`src/rtl/debounce_filter.sv`:
```
// Two-flop synchroniser plus four-state stability qualifier for a bouncing
// level input; db_out only moves once the new level has held long enough.
module debounce_filter #(
  parameter int unsigned DEBOUNCE_CNT = 500000,
  parameter int unsigned CNT_W        = 20
) (
  input  logic clk,
  input  logic reset,
  input  logic raw_in,
  output logic db_out,
  output logic settling
);

  typedef enum logic [1:0] {
    S_LO,
    WAIT_HI,
    S_HI,
    WAIT_LO
  } state_e;

  localparam logic [CNT_W-1:0] CNT_LAST = CNT_W'(DEBOUNCE_CNT - 1);

  logic             sync1_q;
  logic             sync2_q;
  state_e           state_q;
  state_e           state_d;
  logic [CNT_W-1:0] cnt_q;
  logic [CNT_W-1:0] cnt_d;
  logic             db_q;
  logic             db_d;
  logic             settling_q;
  logic             settling_d;

  always_ff @(posedge clk) begin
    if (reset) begin
      sync1_q    <= 1'b0;
      sync2_q    <= 1'b0;
      state_q    <= S_LO;
      cnt_q      <= '0;
      db_q       <= 1'b0;
      settling_q <= 1'b0;
    end else begin
      sync1_q    <= raw_in;
      sync2_q    <= sync1_q;
      state_q    <= state_d;
      cnt_q      <= cnt_d;
      db_q       <= db_d;
      settling_q <= settling_d;
    end
  end

  // An opposite sample during a WAIT state drops all accumulated credit.
  always_comb begin
    state_d = state_q;
    cnt_d   = cnt_q;
    unique case (state_q)
      S_LO: begin
        if (sync2_q) begin
          state_d = WAIT_HI;
          cnt_d   = '0;
        end
      end
      WAIT_HI: begin
        if (!sync2_q) begin
          state_d = S_LO;
          cnt_d   = '0;
        end else if (cnt_q == CNT_LAST) begin
          state_d = S_HI;
          cnt_d   = '0;
        end else begin
          cnt_d = cnt_q + CNT_W'(1);
        end
      end
      S_HI: begin
        if (!sync2_q) begin
          state_d = WAIT_LO;
          cnt_d   = '0;
        end
      end
      WAIT_LO: begin
        if (sync2_q) begin
          state_d = S_HI;
          cnt_d   = '0;
        end else if (cnt_q == CNT_LAST) begin
          state_d = S_LO;
          cnt_d   = '0;
        end else begin
          cnt_d = cnt_q + CNT_W'(1);
        end
      end
      default: begin
        state_d = S_LO;
        cnt_d   = '0;
      end
    endcase
  end

  // Outputs are registered copies of the next-state decode.
  always_comb begin
    db_d       = (state_d == S_HI) || (state_d == WAIT_LO);
    settling_d = (state_d == WAIT_HI) || (state_d == WAIT_LO);
  end

  assign db_out   = db_q;
  assign settling = settling_q;

endmodule

```
`config.mk`:
```
export PLATFORM = asap7
export DESIGN_NAME = debounce_filter
export DESIGN_NICKNAME = d
export VERILOG_FILES = /design/src/rtl/debounce_filter.sv
export SDC_FILE = /design/constraint.sdc
export NUM_CORES = 1
export LEC_CHECK = 0
export ABC_AREA = 1
export BUFFER_PORTS_ARGS = -buffer_cell BUFx2_ASAP7_75t_R
export CAP_MARGIN = 10
export CORE_MARGIN = 1
export CORE_UTILIZATION = 50
export CORNER = TC
export CTS_BUF_LIST = BUFx4_ASAP7_75t_R
export CTS_CLUSTER_SIZE = 14
export DETAILED_ROUTE_END_ITERATION = 8
export PLACE_DENSITY = 0.69
export SLEW_MARGIN = 20
export SYNTH_ARGS = -nofsm -noshare
export SYNTH_HDL_FRONTEND = slang
export SYNTH_SLANG_ARGS = --single-unit
```
`constraint.sdc`:
```
# times in ps, capacitances in fF
create_clock -name clk -period 620 [get_ports clk]
set_input_delay 155 -clock clk [delete_from_list [all_inputs] [get_ports clk]]
set_output_delay 155 -clock clk [all_outputs]
set_load 5 [all_outputs]
```
==> results of run 1 <==
[worst register-to-register path, stage delays in order (launching register included)]
cell,delay [ps]
DFFHQNx1,69
NOR2x2,23
NAND2x2,24
NOR2x2,23
NAND2x2,21
INVx2,10
AOI21x1,71
OAI21x1,55
AOI21x1,23
[layout by cell type, fill, tap and decap left out, types with 2 or more instances in the layout]
| master | n |
|---|---|
| AO21x1 | 9 |
| NOR2x2 | 3 |
| NAND2x2 | 3 |
| INVx3 | 2 |
| OAI21x1 | 9 |
| AOI21x1 | 15 |
| BUFx2 | 4 |
| AND2x2 | 6 |
| NAND2x1 | 27 |
| XNOR2x2 | 3 |
| NOR3x1 | 3 |
| NOR2x1 | 24 |
| NAND3x1 | 2 |
| DFFHQNx1 | 24 |
| AND4x1 | 3 |
| AND3x1 | 4 |
| INVx1 | 18 |
| XOR2x2 | 2 |
| OA21x2 | 2 |
| OR3x1 | 5 |
| BUFx4 | 3 |
| OR2x2 | 5 |
| INVx2 | 3 |
[per-layer routing]
layer  vias to the layer above  share of wire (%)  global-route usage, %  wire length, microns
M7                           -                  0                      0                     0
M6                           0                  0                      0                     0
M5                           0                1.2                  1.322                     4
M4                           7                5.1                  1.317                    17
M3                          51                 50                  12.53                   167
M2                         745                 43                  13.92                   144
M1                         575                  -                      -                     -
[path summary, 6_finish.rpt]
| kind | depth (start not counted) | slack, ps | endpoint |
|---|---|---|---|
| max | 2 | 286 | settling |
| min | 1 | 49 | sync2_q |
| max reg2reg | 8 | 288 | cnt_q[14] |
| min reg2reg | 1 | 49 | sync2_q |
[state kept, by name, indices dropped and copies added (netlist names)]
signal	flops
sync2_q	1
sync1_q	1
state_q	1
settling	1
cnt_q	20
[cell families after synthesis]
group	Yosys count
flip-flops	24
XOR/XNOR	5
buffers and inverters	26
AO/OA/AOI/OAI	36
AND/OR/NAND/NOR	87
[final cells by class]
| class | instances | area, sq um |
|---|---|---|
| Clock buffer | 3 | 0.3062 |
| Clock inverter | 1 | 0.07290 |
| Fill cell | 234 | 18.91 |
| Inverter | 22 | 1.035 |
| Multi-Input combinational cell | 128 | 13.33 |
| Sequential cell | 24 | 6.998 |
| Tap cell | 48 | 1.400 |
| Timing Repair Buffer | 4 | 0.2916 |
[stage by stage]
step / total power [mW] / instance area (sq um) / util, % / std cells
after floorplan: 0.05094 / 21.74 / - / 178
after global placement: 0.05154 / 23.05 / 54.44 / 226
after detailed placement: 0.05157 / 23.05 / 54.44 / 226
after CTS: 0.07453 / 23.43 / 55.34 / 230
after global routing: 0.07594 / 23.43 / 55.34 / 230
final: 0.07438 / 23.43 / 55.34 / 230
[power by group]
part           internal, mW  leakage [nW]  switching (mW)
combinational      0.000824          13.4         0.00278
sequential           0.0457          5.26        0.000242
clock               0.00953         0.435          0.0153
==> results.toml, run 1 <==
[clock_network]
clk_path_buf_depth = 2
cts_tree = "done"
cts-root-buf = "BUFx4"
cts-buffers-inserted = 3
clkSinkCount = 24
cts.clk_slew.worst_paths_ps = 28
cts_setup_buffers = 0
postCtsHoldBufs = 0
cts_resized = 0
htree_num_levels = 1
insertion_delay_ps = 54

[logic_synthesis]
synth_seq_area_share_pct = 32.19
yosysMostFrequentCell = "NAND2x1"
ys_types = 27
synth_fp_nets = 181
ys_top_cells_by_count = "27 x NAND2x1, 24 x DFFHQNx1, 24 x NOR2x1, 18 x INVx1, 15 x AOI21x1"
synth-async-reset-ratio_pct = 0
yosysWarnings = 1
synth_top_area_share_pct = 32.19
synth_flop_cell = "DFFHQNx1"
yosys-top-cells-area = "DFFHQNx1 32%, NAND2x1 11%, NOR2x1 9.7%"
ys_seq_elements = 24
netlist_instances = 178
syn_area_sq_um = 21.74
synth_compound_area_share_pct = 18.11
synth_largest_area_cell = "DFFHQNx1"
synthSimpleGateAreaFrac_pct = 39.50
syn_avg_cell_area_sq_um = 0.1221
synthXorXnorAreaFrac_pct = 3.689
synthAdderAreaFrac_pct = 0
synth_comb_area_leader = "simple AND/OR/NAND/NOR gates"

[sta]
tightest_slew_ps = 153.7
slew_viol_final = 0
fin_skew_ps = 2.969
setup_viol = 0
timing.slew.headroom_pct = 51.98
setup_slack_ps = 285.7
fin_crit_sh_pct = 53.92
setup_tns_ps = 0
rsz0062_at_grt = "false"
clock.fmax_mhz = 2991
finalCriticalPeriod_ps = 334.3
hold_slack_ps = 49.36
final_hold_viol_count = 0

[grt]
grt_util_all_layers_pct = 6.073
grt_pass1_vias = 1334
overflow = 0
grt_pass1_wl_microns = 588
grt_max_degree = 15

[worst_setup_path]
end_kind = "primary output"
required_ps = 465
startpoint = "settling"
cp_slowest_cell = "DFFHQNx1"
startpoint_type = "flop"
critical_path_class = "flop to primary output"
path_buf_inv = 2
rr_startpoint = "cnt_q[0]"
slowest_delay_ps = 78
path_max_fanout = 6
crit_arrival_ps = 179
path_delay_family = "flip-flops"
crit_chain = "INVx1 -> BUFx2"

[cells_and_area]
diodes = 0
synthToLayoutAreaGrowth_pct = 7.779
final_nets = 186
final_layout_size_suffix_gt1_share_pct = 20.33

[drt]
num_vias = 1378
ant_nets = 0
drc = 0
wl_microns = 333
drt_iter0_markers = 6
avgViaCountPerCell = 5.991
drt_first_pass_iters = 2
wl_per_cell_microns = 1.448

[floorplanning]
start_util_pct = 51.34
pin_count = 5
num_rows = 24
die_h_microns = 8.593
die_area_sq_um = 73.84
fp.dieW_microns = 8.593
coreArea_sq_um = 42.34

[placed_design]
port_buffers = 4
dp_worst_setup_slack_ps = 289.8
dp_hpwl_microns = 258.1
gp_congestion = 0.4821

[status]
status = "finished, final reports clean"

[worst_hold_path]
worstHoldStart = "sync1_q"
min_path_type = "flop to flop"

[pwr]
p_leak_nw = 19.12
p_per_area_nw_per_um2 = 3174
peakVddDrop_v = 0.0008425

[flow_run]
max_cap_viol_count = 0
(Power assumes the default switching activity.)
==> run 2, diff against run 1 <==
--- a/config.mk
+++ b/config.mk
@@ -14,7 +14,7 @@
 export CTS_BUF_LIST = BUFx4_ASAP7_75t_R
 export CTS_CLUSTER_SIZE = 14
 export DETAILED_ROUTE_END_ITERATION = 8
-export PLACE_DENSITY = 0.69
+export PLACE_DENSITY = 0.71
 export SLEW_MARGIN = 20
 export SYNTH_ARGS = -nofsm -noshare
 export SYNTH_HDL_FRONTEND = slang
==> constraint.sdc (replaced) <==
# times in ps, capacitances in fF
create_clock -name clk -period 290 [get_ports clk]
set_input_delay 72.5 -clock clk [delete_from_list [all_inputs] [get_ports clk]]
set_output_delay 72.5 -clock clk [all_outputs]
set_load 5 [all_outputs]
==> run 2 against run 1 <==
  * Sequential power increased by 110%
  * Die area unchanged
  * Worst setup slack worse by 270 ps
  * Critical endpoint is now cnt_q[19]
==> results.toml, run 2 (synthesis results as in run 1) <==
[clock_network]
htree_num_levels = 1
cts-root-buf = "BUFx4"
cts_setup_buffers = 0
cts.clk_slew.worst_paths_ps = 29
cts_resized = 0
insertion_delay_ps = 55
cts_tree = "done"
cts-buffers-inserted = 3
postCtsHoldBufs = 0
clk_path_buf_depth = 2
clkSinkCount = 24

[worst_setup_path]
required_ps = 331
critical_path_class = "flop to flop"
slowest_delay_ps = 69
crit_chain = "NOR2x2 -> NAND2x2 -> NOR2x2 -> NAND2x2 -> INVx2 -> NAND2x1 -> NOR2x1 -> XOR2x2 -> NOR2x1"
path_max_fanout = 5
startpoint_type = "flop"
cp_slowest_cell = "DFFHQNx1"
end_kind = "flop"
crit_arrival_ps = 317

[drt]
drt_first_pass_iters = 2
drt_iter0_markers = 11
wl_m4_microns = 12
wl_m2_microns = 143
avgViaCountPerCell = 5.877
m3_wirelength_microns = 180
ant_nets = 0
wl_microns = 342
num_vias = 1387
drc = 0
wl_per_cell_microns = 1.449

[floorplanning]
pin_count = 5
coreArea_sq_um = 42.34
fp.dieW_microns = 8.593
start_util_pct = 51.34
num_rows = 24
die_h_microns = 8.593
die_area_sq_um = 73.84

[placed_design]
dp_worst_setup_slack_ps = 13.55
place_inst = 232
gp_congestion = 0.4860
dp_hpwl_microns = 264.2
port_buffers = 4
dpl_cell_area_sq_um = 23.58

[sta]
fin_crit_sh_pct = 95.18
clock.fmax_mhz = 3623
setup_tns_ps = 0
fin_skew_ps = 4.154
rsz0062_at_grt = "false"
setup_slack_ps = 13.98
finalCriticalPeriod_ps = 276.0
tightest_slew_ps = 89.55
slew_viol_final = 0
final_hold_viol_count = 0
timing.slew.headroom_pct = 72.02
setup_viol = 0

[pwr]
p_per_area_nw_per_um2 = 6609
combPwrFrac_pct = 5.4
p_switching_mw = 0.03808
p_leak_nw = 20.26
sequentialPowerShare_pct = 61.9
finalPower_mw = 0.1583
p_int_mw = 0.1202
switching_share_pct = 24.06
clkPwrFrac_pct = 32.7
peakVddDrop_v = 0.002010

[grt]
grt_max_degree = 15
grt_util_all_layers_pct = 6.112
grt_pass1_vias = 1404
grt_pass1_wl_microns = 592
overflow = 0

[cells_and_area]
synthToLayoutAreaGrowth_pct = 10.19
final_common_cell = "NAND2x1"
diodes = 0
fillers = 232
mostFrequentLayoutCells = "27 x NAND2x1, 24 x NOR2x1, 24 x DFFHQNx1"
final_layout_size_suffix_gt1_share_pct = 22.87
final_area_sq_um = 23.95
largest_reg_flops = 20
regMostFlops = "cnt_q"
final_nets = 192
final_cells = 236

[worst_hold_path]
min_path_type = "input pin to flop"

[flow_run]
max_cap_viol_count = 0

[status]
status = "finished, final reports clean"
run 2: cell types whose count changed in the layout (fill, tap and decap cells not counted):
cell	delta
BUFx3	+6
run 2: path summary, 6_finish.rpt:
path,start,end,slack (ps),cells past startpoint
worst max-delay path,cnt_q[0],cnt_q[19],14,9
worst min-delay path,raw_in,sync1_q,34,2
worst max register to register,cnt_q[0],cnt_q[19],14,9
worst min register to register,sync1_q,sync2_q,50,1
run 2: critical path, delay by kind of cell (launching register included):
kind	cells	cell delay, ps
XOR/XNOR	1	29
buffers and inverters	1	16
flip-flops	1	69
AND/OR/NAND/NOR	7	146
run 2: layer usage:
metal	track usage [%]	part of all wire (%)
M7	0	0
M3	13.42	53
M4	1.207	3.5
M6	0	0
M5	1.322	1.5
M2	13.18	42
run 2: metrics by stage:
stage                     hold slack, ps  util, %
after floorplan                    48.86        -
after global placement             49.19    55.68
after detailed placement           50.09    55.68
after CTS                          34.87    56.58
after global routing               33.06    56.58
final                              33.84    56.58
run 2: power groups by stage:
stage               Clock (mW)  Sequential (mW)  Combinational, mW
global route            0.0551           0.0980            0.00898
detailed placement           0            0.102            0.00864
CTS                     0.0530           0.0980            0.00867
finish                  0.0517           0.0980            0.00859
global placement             0            0.102            0.00851
floorplan                    0            0.102            0.00649
run 2: area by class of cell:
| cell class | instances | area, sq um | share of cell area (%) |
|---|---|---|---|
| Clock buffer | 3 | 0.3062 | 1.278 |
| Sequential cell | 24 | 6.998 | 29.21 |
| Inverter | 22 | 1.035 | 4.321 |
| Timing Repair Buffer | 10 | 0.8165 | 3.408 |
| Multi-Input combinational cell | 128 | 13.33 | 55.63 |
| Clock inverter | 1 | 0.07290 | 0.3043 |
| Tap cell | 48 | 1.400 | 5.843 |
